`config.mk`:
```
export PLATFORM = ihp-sg13g2
export DESIGN_NAME = rr_burst_arbiter8
export DESIGN_NICKNAME = d
export VERILOG_FILES = /design/src/rtl/rr_burst_arbiter8.sv
export SDC_FILE = /design/constraint.sdc
export NUM_CORES = 1
export LEC_CHECK = 0
export ABC_CLOCK_PERIOD_IN_PS = 1680
export BUFFER_PORTS_ARGS = -buffer_cell sg13g2_buf_2
export CORE_MARGIN = 35
export CORE_UTILIZATION = 40
export DETAILED_ROUTE_END_ITERATION = 8
export GPL_ROUTABILITY_DRIVEN = 0
export MAX_ROUTING_LAYER = Metal4
export PLACE_DENSITY = 0.7
export SYNTH_ARGS = -nofsm -noshare
export SYNTH_HDL_FRONTEND = slang
export SYNTH_SLANG_ARGS = --single-unit
```
`constraint.sdc`:
```
create_clock -name clock -period 1.68 [get_ports clock]
set_input_delay 0.252 -clock clock [delete_from_list [all_inputs] [get_ports clock]]
set_output_delay 0.252 -clock clock [all_outputs]
set_load 0.05 [all_outputs]
```
`src/rtl/rr_burst_arbiter8.sv`:
```
// +--------------------------------------------------------------------------+
// | rr_burst_arbiter8 : 8-way round-robin arbiter with burst lock, W-bit mux  |
// | Revision: 1.0                                                            |
// +--------------------------------------------------------------------------+
`default_nettype none

module rr_burst_arbiter8 #(
  parameter int W = 8
) (
  input  logic           clock,
  input  logic           reset,
  input  logic [7:0]     io_req,
  input  logic [7:0]     io_last,
  input  logic [8*W-1:0] io_data,
  output logic [7:0]     io_in_ready,
  output logic           io_out_valid,
  input  logic           io_out_ready,
  output logic [W-1:0]   io_out_bits,
  output logic           io_out_last,
  output logic [2:0]     io_out_sel,
  output logic           io_busy
);

  typedef enum logic [0:0] {
    IDLE = 1'b0,
    BUSY = 1'b1
  } state_t;

  state_t     state_q, state_d;
  logic [2:0] ptr_q, ptr_d;
  logic [2:0] sel_q, sel_d;

  logic [15:0] w_req_dbl;
  logic [7:0]  w_req_rot;
  logic [2:0]  w_pick_off;
  logic        w_accept;

  // Request vector rotated so bit 0 is the current highest-priority requester.
  assign w_req_dbl = {io_req, io_req};
  assign w_req_rot = w_req_dbl[ptr_q +: 8];

  always_comb begin
    w_pick_off = 3'd0;
    for (int j = 7; j >= 0; j--) begin
      if (w_req_rot[j]) w_pick_off = 3'(j);
    end
  end

  always_comb begin
    io_out_valid = 1'b0;
    io_out_bits  = '0;
    io_out_last  = 1'b0;
    io_in_ready  = 8'h00;
    if (state_q == BUSY) begin
      io_out_valid       = io_req[sel_q];
      io_out_bits        = io_data[int'(sel_q)*W +: W];
      io_out_last        = io_last[sel_q];
      io_in_ready[sel_q] = io_out_ready;
    end
  end

  assign w_accept   = io_out_valid & io_out_ready;
  assign io_out_sel = sel_q;
  assign io_busy    = (state_q == BUSY);

  always_comb begin
    state_d = state_q;
    ptr_d   = ptr_q;
    sel_d   = sel_q;
    case (state_q)
      IDLE: begin
        if (io_req != 8'h00) begin
          sel_d   = ptr_q + w_pick_off;
          state_d = BUSY;
        end
      end
      BUSY: begin
        if (w_accept && io_out_last) begin
          ptr_d   = sel_q + 3'd1;
          state_d = IDLE;
        end
      end
      default: state_d = IDLE;
    endcase
  end

  always_ff @(posedge clock) begin
    if (reset) begin
      state_q <= IDLE;
      ptr_q   <= 3'd0;
      sel_q   <= 3'd0;
    end else begin
      state_q <= state_d;
      ptr_q   <= ptr_d;
      sel_q   <= sel_d;
    end
  end

endmodule

`default_nettype wire

```
==> flow_metrics.py, run 1 <==
metrics = {
    "yosys": {
        "synthFlopType": "dfrbpq_1",
        "ys_top_cells_by_area": "mux2_1, dfrbpq_1, mux4_1, nor2_1, mux2_2",
        "syn_avg_cell_area_um2": 12.7,
        "synthCells": 231,
        "seq_area_frac_synth_pct": 11.6,
        "synth_seq_cells": 7,
        "synth_cell_types": 29,
        "synth_top_area_share_pct": 12.3,
        "synth_top_area_cell": "mux2_1",
        "yosys_warnings": 1,
        "netlist_area_um2": 2940,
    },
    "global_routing": {
        "grt_pass1_vias": 2102,
        "grt_pass1_wl_mm": 15.5,
        "overflow": 0,
        "grt_use_total_pct": 8.02,
        "antenna_found_initial": 0,
        "grt_max_degree": 9,
    },
    "sta": {
        "fin_crit_ps": 1600,
        "min_period_over_period_pct": 95.2,
        "finalSetupViolCount": 0,
        "fmax_mhz": 626,
        "finClkSkew_ps": 4.56,
        "tns_ps": 0,
        "hold_violations": 0,
        "maxSlewHeadroom_pct": 89.3,
        "slew_violations": 0,
        "worst_pin_slew_ps": 269,
        "drv_fanout": 0,
        "rsz0062_at_grt": "false",
        "holdWs_ps": 248,
    },
    "placed_design": {
        "dpl.hpwl_mm": 9.80,
        "placed_cell_area_um2": 3990,
        "dp_cells": 348,
        "io_buffer_count": 104,
    },
    "layout": {
        "fin_area_um2": 4060,
        "drive_above_1_share_pct": 38.9,
        "num_antenna_cells": 0,
        "seq_area_um2": 345,
        "multi_input_area_um2": 2350,
        "area_growth_pct": 37.8,
        "layout.cells.non_filler": 352,
        "n_fill_cell": 412,
        "final_util_pct": 59.8,
        "final_nets": 436,
    },
    "power": {
        "power.density_nw_per_um2": 234,
        "comb_power_share_pct": 61.0,
        "switching_share_pct": 38.5,
        "p_int_mw": 0.583,
        "power.switching_mw": 0.365,
        "p_seq_share_pct": 27.5,
        "irDropWorstVdd_v": 0.00137,
        "power_frac_clock_pct": 11.6,
        "cellLeakagePower_nw": 191,
    },
    "floorplanning": {
        "core.rowCount": 21,
        "core_um2": 6780,
        "die_y_um": 156,
        "die_w_um": 156,
        "dieArea_um2": 24300,
        "pin_count": 105,
        "initial_core_util_pct": 43.4,
        "well_tap_count": 0,
    },
    "clock_network": {
        "clkTransAtPathRegs_ps": 40,
        "cts_buffers": 3,
        "clock_latency_ps": 160,
        "tritoncts": "done",
        "cts_max_level": 1,
        "cts.sinks": 7,
        "hold_buffers": 0,
        "cts-root-buf": "buf_4",
        "clk_path_buf_depth": 2,
    },
    "critical_path": {
        "cp-end-kind": "output pin",
        "r2r_cells": 10,
        "crit_fanout": 8,
        "critPathSlowestCell": "dfrbpq_1",
        "r2r_slack_ps": 130,
        "slowest_delay_ps": 320,
        "path_class": "flop to output pin",
        "worstPathArrival_ps": 1350,
        "start_kind": "flop",
        "path_cells": "buf_8, buf_1, nor2_1, a221oi_1, a21oi_1, o21ai_1, inv_1, buf_2",
        "required_ps": 1430,
        "r2r_start": "ptr_q[1]",
        "r2r-end": "io_out_sel[2]",
    },
    "worst_hold_path": {
        "hold_depth": 2,
        "hold_class": "primary input to flop",
        "hold_end": "io_busy",
        "hp-start": "reset",
    },
    "run": {
        "cap_violations": 0,
    },
    "route": {
        "drt_wl_total_mm": 10.9,
        "wl_per_cell_um": 31.1,
        "num_vias": 2108,
        "via_per_inst": 5.99,
        "drtAntennaViolNets": 0,
        "drtPass1Iterations": 4,
        "drc": 0,
        "drtIter0Drc": 126,
    },
    "outcome": {
        "status": "complete, no violations",
    },
}
[logic make-up (layout without fill, tap and decap cells)]
group | after synthesis | in the layout | share of synthesized area [%]
AO/OA/AOI/OAI | 62 | 62 | 22.6
XOR/XNOR | 6 | 6 | 2.96
buffers and inverters | 30 | 145 | 9.31
flip-flops | 7 | 7 | 11.6
multiplexers | 37 | 37 | 28.2
other | 1 | 7 | 0.247
AND/OR/NAND/NOR | 88 | 88 | 25.1
[registers in the layout (all words and copies together), names as in the netlist]
name        flops
io_busy         1
io_out_sel      3
ptr_q           3
[placed cells by master (no fill, tap or decap), types with 6 or more instances in the layout]
master,instances
buf_4,6
mux2_1,20
o21ai_1,14
and2_1,6
buf_2,105
a21oi_1,18
nand2_1,11
tiehi,7
buf_1,16
mux4_1,7
inv_1,13
a22oi_1,15
dfrbpq_1,6
mux2_2,10
nor2b_1,13
nor2_1,33
a221oi_1,12
xnor2_1,6
[power by group through the flow]
stage          sequential (mW)  clock (mW)  combinational (mW)
2_1_floorplan            0.268           0               0.385
3_3_place_gp             0.261           0               0.569
3_5_place_dp             0.262           0               0.573
4_1_cts                  0.260       0.113               0.574
5_1_grt                  0.262       0.121               0.619
6_report                 0.261       0.110               0.578
[routing by layer]
metal | vias up | GRT usage [%] | part of all wire, % | routed length (µm)
Metal1 | 1081 | - | - | -
Metal2 | 970 | 14.6 | 54 | 5870
Metal3 | 57 | 9.15 | 44 | 4770
Metal4 | 0 | 0 | 2.8 | 304
Metal5 | - | - | 0 | 0
[area by class of cell]
cell class | count | area share, %
multi-input combinational | 193 | 57.9
timing repair buffer | 127 | 29.2
sequential | 7 | 8.50
inverter | 14 | 1.97
tie | 7 | 1.25
clock buffer | 3 | 1.07
clock inverter | 1 | 0.134
[synth_stat cells (all sizes together) (3+ instances only)]
cell     n
a21oi   18
and2     6
a22oi   15
mux4     7
mux2    30
dfrbpq   7
buf     16
xnor2    6
nor2b   17
nor2    37
inv     14
nand2   11
a221oi  12
a21o     3
nand2b   4
o21ai   14
nor3     6
[critical path, delay by kind of cell, from the launching register on]
kind,cells,cell delay (ps)
buffers and inverters,4,480
and+or+nand+nor,1,80
DFF,1,320
AOI/OAI and AO/OA,3,300
[worst max path at each step]
| stage | start | endpoint | slack (ps) | depth (start not counted) |
|---|---|---|---|---|
| after floorplan | io_out_sel[2] | io_in_ready[5] | -50 | 5 |
| after global placement | ptr_q[1] | io_out_sel[1] | 150 | 10 |
| after detailed placement | ptr_q[1] | io_out_sel[2] | 100 | 10 |
| after CTS | io_out_sel[1] | io_out_bits[2] | 30 | 7 |
| after global routing | io_out_sel[1] | io_out_bits[3] | 1 | 8 |
| final | io_out_sel[1] | io_out_bits[3] | 80 | 8 |
[what timing repair did]
item / CTS / global route
gates resized for setup: 0 / 5
setup buffers: 0 / 0
setup endpoints to repair: 0 / 4
[metrics by stage]
stage                     power, mW  setup slack, ps
after floorplan               0.653            -51.5
after global placement        0.830              148
after CTS                     0.947             26.9
final                         0.949             81.5
after detailed placement      0.835             98.2
after global routing           1.00             1.44
No activity file was read; power rests on OpenSTA's default activity.
==> run 2: changes to the inputs <==
--- a/config.mk
+++ b/config.mk
@@ -13,6 +13,7 @@
 export GPL_ROUTABILITY_DRIVEN = 0
 export MAX_ROUTING_LAYER = Metal4
 export PLACE_DENSITY = 0.7
+export RECOVER_POWER = 25
 export SYNTH_ARGS = -nofsm -noshare
 export SYNTH_HDL_FRONTEND = slang
 export SYNTH_SLANG_ARGS = --single-unit
==> run 2 against run 1 <==
Design area down 0.18%. Die area unchanged. Combinational power about the same. Non-clock buffer count unchanged. Setup slack about the same. Power down 0.22%. Cell count unchanged. Sequential share of layout area about the same. Clock power about the same. Clock skew about the same. Utilization down 0.11 points. Critical path type unchanged. Largest cell class unchanged.
==> flow_metrics.py, run 2 (synthesis gave the netlist of run 1 again) <==
metrics = {
    "outcome": {
        "status": "complete, no violations",
    },
    "worst_hold_path": {
        "hold_class": "primary input to flop",
        "hold_depth": 2,
        "hold_end": "io_busy",
        "hp-start": "reset",
    },
    "critical_path": {
        "critPathSlowestCell": "dfrbpq_1",
        "path_class": "flop to output pin",
        "start_kind": "flop",
        "path_delay_family": "buffers and inverters",
        "r2r-end": "io_out_sel[2]",
        "r2r_cells": 10,
        "slowest_delay_ps": 320,
        "crit_fanout": 8,
        "cp-end-kind": "output pin",
        "path_cells": "buf_8, buf_1, nor2_1, a221oi_1, a21oi_1, o21ai_1, inv_1, buf_2",
        "worstPathArrival_ps": 1350,
        "r2r_start": "ptr_q[1]",
        "crit_buf_inv": 4,
        "required_ps": 1430,
        "r2r_slack_ps": 120,
    },
    "clock_network": {
        "tritoncts": "done",
        "cts-root-buf": "buf_4",
        "clkTransAtPathRegs_ps": 40,
        "clk_path_buf_depth": 2,
        "cts.sinks": 7,
        "cts_buffers": 3,
        "clock_latency_ps": 160,
        "cts_max_level": 1,
    },
    "global_routing": {
        "grt_pass1_wl_mm": 15.5,
        "grt_use_total_pct": 8.02,
        "antenna_found_initial": 0,
        "grt_pass1_vias": 2102,
        "grt_max_degree": 9,
        "overflow": 0,
    },
    "power": {
        "cellLeakagePower_nw": 190,
        "power_mw": 0.947,
        "irDropWorstVdd_v": 0.00137,
        "power.density_nw_per_um2": 234,
    },
    "layout": {
        "final_nets": 436,
        "layout_commonest_cell": "buf_2",
        "layout.cells.non_filler": 352,
        "num_antenna_cells": 0,
        "area_growth_pct": 37.5,
        "final_cell_mix": "buf_2, nor2_1, mux2_1, buf_1, a21oi_1",
        "n_fill_cell": 415,
        "drive_above_1_share_pct": 37.8,
    },
    "floorplanning": {
        "dieArea_um2": 24300,
        "core.rowCount": 21,
        "die_y_um": 156,
        "core_um2": 6780,
        "die_w_um": 156,
        "initial_core_util_pct": 43.4,
        "well_tap_count": 0,
        "pin_count": 105,
    },
    "sta": {
        "min_period_over_period_pct": 95.1,
        "worst_pin_slew_ps": 269,
        "holdWs_ps": 248,
        "slew_violations": 0,
        "finClkSkew_ps": 4.66,
        "hold_violations": 0,
        "tns_ps": 0,
        "timing.final.ws_setup_ps": 81.7,
        "fmax_mhz": 626,
        "fin_crit_ps": 1600,
        "rsz0062_at_grt": "false",
        "maxSlewHeadroom_pct": 89.3,
        "finalSetupViolCount": 0,
        "drv_fanout": 0,
    },
    "route": {
        "via_per_inst": 6.00,
        "wl_per_cell_um": 31.1,
        "num_vias": 2113,
        "drc": 0,
        "drt_wl_total_mm": 10.9,
        "drtPass1Iterations": 4,
        "drtIter0Drc": 109,
        "drtAntennaViolNets": 0,
    },
    "run": {
        "cap_violations": 0,
    },
    "placed_design": {
        "pre_cts_ws_ps": 98.2,
        "dp_cells": 348,
        "dpl.hpwl_mm": 9.80,
        "io_buffer_count": 104,
    },
}
==> run 2: changes by cell type in the layout (fill, tap and decap cells not counted) <==
cell   before  now
buf_2     105  101
buf_1      16   20
==> run 2: per-layer routing <==
metal | global-route usage, % | wire length (µm) | up-vias
Metal5 | - | 0 | -
Metal4 | 0 | 353 | 0
Metal3 | 9.15 | 4780 | 57
Metal2 | 14.6 | 5800 | 975
Metal1 | - | - | 1081
==> run 2: worst max-delay path by stage <==
stage / from / endpoint / slack, ps / cells past startpoint
after floorplan: io_out_sel[2] / io_in_ready[5] / -50 / 5
after global placement: ptr_q[1] / io_out_sel[1] / 150 / 10
after detailed placement: ptr_q[1] / io_out_sel[2] / 100 / 10
after CTS: io_out_sel[1] / io_out_bits[2] / 30 / 7
after global routing: io_out_sel[1] / io_out_bits[3] / 2 / 8
final: io_out_sel[1] / io_out_bits[3] / 80 / 8
==> run 2: per-stage QoR <==
| step | utilization (%) | instance area, µm² |
|---|---|---|
| 6_report | 59.7 | 4050 |
| 5_1_grt | 59.7 | 4050 |
| 4_1_cts | 59.5 | 4040 |
| 3_5_place_dp | 58.8 | 3990 |
| 3_3_place_gp | 58.8 | 3990 |
| 2_1_floorplan | - | 3020 |
==> run 2: cell type report <==
type                            instances  area (µm²)  area share [%]
Sequential cell                         7         345            8.51
Clock inverter                          1        5.44           0.134
Inverter                               14        79.8            1.97
Multi-Input combinational cell        193        2350            58.0
Tie cell                                7        50.8            1.25
Clock buffer                            3        43.5            1.08
Timing Repair Buffer                  127        1180            29.0
==> run 2: power breakdown <==
group,total [mW],switching (mW),internal (mW)
registers,0.261,0.0173,0.243
clock network,0.110,0.0425,0.0670
logic,0.576,0.305,0.272
==> run 2: what timing repair did <==
action	in CTS	in global routing
setup buffers	0	0
resized for setup	0	5
endpoints found under the setup margin	0	4
hold buffers	0	0
endpoints found under the hold margin	0	0
==> run 3: changes to the inputs <==
--- a/config.mk
+++ b/config.mk
@@ -5,6 +5,7 @@
 export SDC_FILE = /design/constraint.sdc
 export NUM_CORES = 1
 export LEC_CHECK = 0
+export ABC_AREA = 1
 export ABC_CLOCK_PERIOD_IN_PS = 1680
 export BUFFER_PORTS_ARGS = -buffer_cell sg13g2_buf_2
 export CORE_MARGIN = 35
@@ -12,7 +13,7 @@
 export DETAILED_ROUTE_END_ITERATION = 8
 export GPL_ROUTABILITY_DRIVEN = 0
 export MAX_ROUTING_LAYER = Metal4
-export PLACE_DENSITY = 0.7
+export PLACE_DENSITY = 0.72
 export RECOVER_POWER = 25
 export SYNTH_ARGS = -nofsm -noshare
 export SYNTH_HDL_FRONTEND = slang
==> run 3 against run 2 <==
Power fell by 3.1%. First-iteration DRC count rose by 4.6%. Via count rose by 2.9%. Largest cell class unchanged. Cell count rose by 11%. Synthesized area fell by 11%. Synthesized cell count rose by 10%. Sequential power barely moved. Count of clock-buffer cells in the layout did not move. Fmax rose by 0.63%. Combinational power fell by 4.7%.
==> flow_metrics.py, run 3 <==
metrics = {
    "floorplanning": {
        "initial_core_util_pct": 43.2,
        "well_tap_count": 0,
        "die_y_um": 151,
        "dieArea_um2": 22800,
        "die_w_um": 151,
        "core.rowCount": 20,
        "core_um2": 6100,
        "pin_count": 105,
    },
    "yosys": {
        "yosys_warnings": 1,
        "seq_area_frac_synth_pct": 13.0,
        "synthCells": 254,
        "yosysMostFrequentCell": "nand2_1",
        "synthFlopType": "dfrbpq_1",
        "netlist_area_um2": 2630,
        "syn_avg_cell_area_um2": 10.4,
        "ys_top_cells_by_area": "nand2_1, dfrbpq_1, nand3_1, a22oi_1, a21oi_1",
        "synth_cell_types": 30,
        "synth_top_area_share_pct": 14.1,
        "synth_top_area_cell": "nand2_1",
        "synth_common_cells": "nand2_1, nand3_1, a21oi_1, a22oi_1, inv_1",
        "synth_seq_cells": 7,
    },
    "power": {
        "cellLeakagePower_nw": 157,
        "irDropWorstVdd_v": 0.00399,
        "power_mw": 0.918,
        "power.density_nw_per_um2": 244,
    },
    "route": {
        "via_per_inst": 5.59,
        "wl_per_cell_um": 27.9,
        "num_vias": 2175,
        "drtPass1Iterations": 4,
        "drc": 0,
        "drtAntennaViolNets": 0,
        "drtIter0Drc": 114,
        "drt_wl_total_mm": 10.9,
    },
    "critical_path": {
        "crit_buf_inv": 3,
        "start_kind": "flop",
        "crit_fanout": 7,
        "cp-end-kind": "output pin",
        "path_class": "flop to output pin",
        "path_cells": "buf_1, buf_1, nor2b_1, a21oi_1, o21ai_1, a221oi_1, a21oi_1, buf_2",
        "path_delay_family": "buffers and inverters",
        "worstPathArrival_ps": 1340,
        "cp.depth": 8,
        "slowest_delay_ps": 250,
        "required_ps": 1430,
        "critPathSlowestCell": "dfrbpq_1",
        "r2r_cells": 14,
    },
    "global_routing": {
        "grt_pass1_vias": 2132,
        "grt_pass1_wl_mm": 15.3,
        "grt_max_degree": 9,
        "grt_use_total_pct": 8.58,
        "overflow": 0,
        "antenna_found_initial": 0,
    },
    "worst_hold_path": {
        "hold_class": "primary input to flop",
        "hold_depth": 2,
    },
    "clock_network": {
        "tritoncts": "done",
        "clk_path_buf_depth": 2,
        "clkTransAtPathRegs_ps": 30,
        "cts-root-buf": "buf_4",
        "clock_latency_ps": 160,
        "cts_max_level": 1,
        "cts.sinks": 7,
        "hold_buffers": 0,
        "cts_buffers": 3,
    },
    "layout": {
        "layout_commonest_cell": "buf_2",
        "final_cell_mix": "buf_2, nand2_1, buf_1",
        "area_growth_pct": 43.1,
        "n_fill_cell": 399,
        "final_nets": 473,
        "num_antenna_cells": 0,
        "drive_above_1_share_pct": 33.2,
    },
    "sta": {
        "rsz0062_at_grt": "false",
        "tns_ps": 0,
        "slew_violations": 0,
        "worst_pin_slew_ps": 321,
        "min_period_over_period_pct": 94.5,
        "maxSlewHeadroom_pct": 87.2,
        "fin_crit_ps": 1590,
        "holdWs_ps": 228,
        "drv_fanout": 0,
        "fmax_mhz": 630,
        "finalSetupViolCount": 0,
        "finClkSkew_ps": 2.10,
        "hold_violations": 0,
    },
    "run": {
        "cap_violations": 0,
    },
    "placed_design": {
        "io_buffer_count": 104,
        "dpl.hpwl_mm": 9.72,
    },
    "outcome": {
        "status": "complete, no violations",
    },
}
[run 3: cell count changes after synthesis, sizes merged, moves of 4 or more]
cell	previous run	this run
a21oi	18	24
a221oi	12	8
a22oi	15	21
buf	16	12
inv	14	20
mux2	30	2
mux4	7	0
nand2	11	61
nand2b	4	8
nand3	2	27
nor2	37	20
nor2b	17	2
[run 3: cell families after synthesis]
family | count (synthesis) | share of synthesized area (%)
compound gates | 71 | 28.8
xor+xnor | 3 | 1.66
buf+inv | 32 | 10.3
flops | 7 | 13.0
mux | 2 | 1.38
other cells | 1 | 0.276
simple gates | 138 | 44.6
[run 3: cell type report]
type                    instances  area, µm²  area share (%)
multi-input cells             214       2020            53.6
repair buffers                137       1180            31.4
flip-flops and latches          7        345            9.16
inverters                      20        120            3.18
tie cells                       7       50.8            1.35
clock buffers                   3       43.5            1.16
clock inverters                 1       5.44           0.145
[run 3: metrics by stage]
stage	cell area (µm²)	std cells	worst slack, ps	util [%]
2_1_floorplan	2670	260	66.4	-
4_1_cts	3700	381	49.9	60.7
3_3_place_gp	3650	377	130	59.9
5_1_grt	3760	389	1.58	61.8
3_5_place_dp	3650	377	75.2	59.9
6_report	3760	389	91.7	61.8
[run 3: final timing paths]
kind                         end           from  slack (ps)
setup / recovery  io_out_bits[0]  io_out_sel[0]          90
hold / removal           io_busy          reset         230
setup reg to reg   io_out_sel[2]       ptr_q[1]         140
hold reg to reg         ptr_q[0]       ptr_q[0]         340
[run 3: timing repair]
action,4_1_cts,5_1_grt
setup buffers,0,8
setup endpoints to repair,0,7
resized for setup,0,7
hold endpoints to repair,0,0
[run 3: metal layers]
| layer | track usage, % | up-vias | wire [µm] |
|---|---|---|---|
| Metal1 | - | 1153 | - |
| Metal4 | 0 | 0 | 273 |
| Metal3 | 9.78 | 37 | 4710 |
| Metal5 | - | - | 0 |
| Metal2 | 15.7 | 985 | 5880 |
[run 3: where the power goes]
part / internal, mW / total [mW] / switching [mW]
combinational: 0.215 / 0.549 / 0.334
clock: 0.0669 / 0.107 / 0.0400
sequential: 0.245 / 0.261 / 0.0161
total: 0.528 / 0.918 / 0.390
[run 3: worst register-to-register path, stage delays in order, from the launching register on]
cell and delay [ps]:
dfrbpq_1 230, buf_1 180, nand3_1 180, nand2_2 80
nand2_2 40, and2_1 100, nor2_2 80, nand2_2 60
nand2b_2 40, xnor2_1 100, nand3_1 130, nand2_1 70
nand2_2 50, nand2_2 40, a21oi_2 50
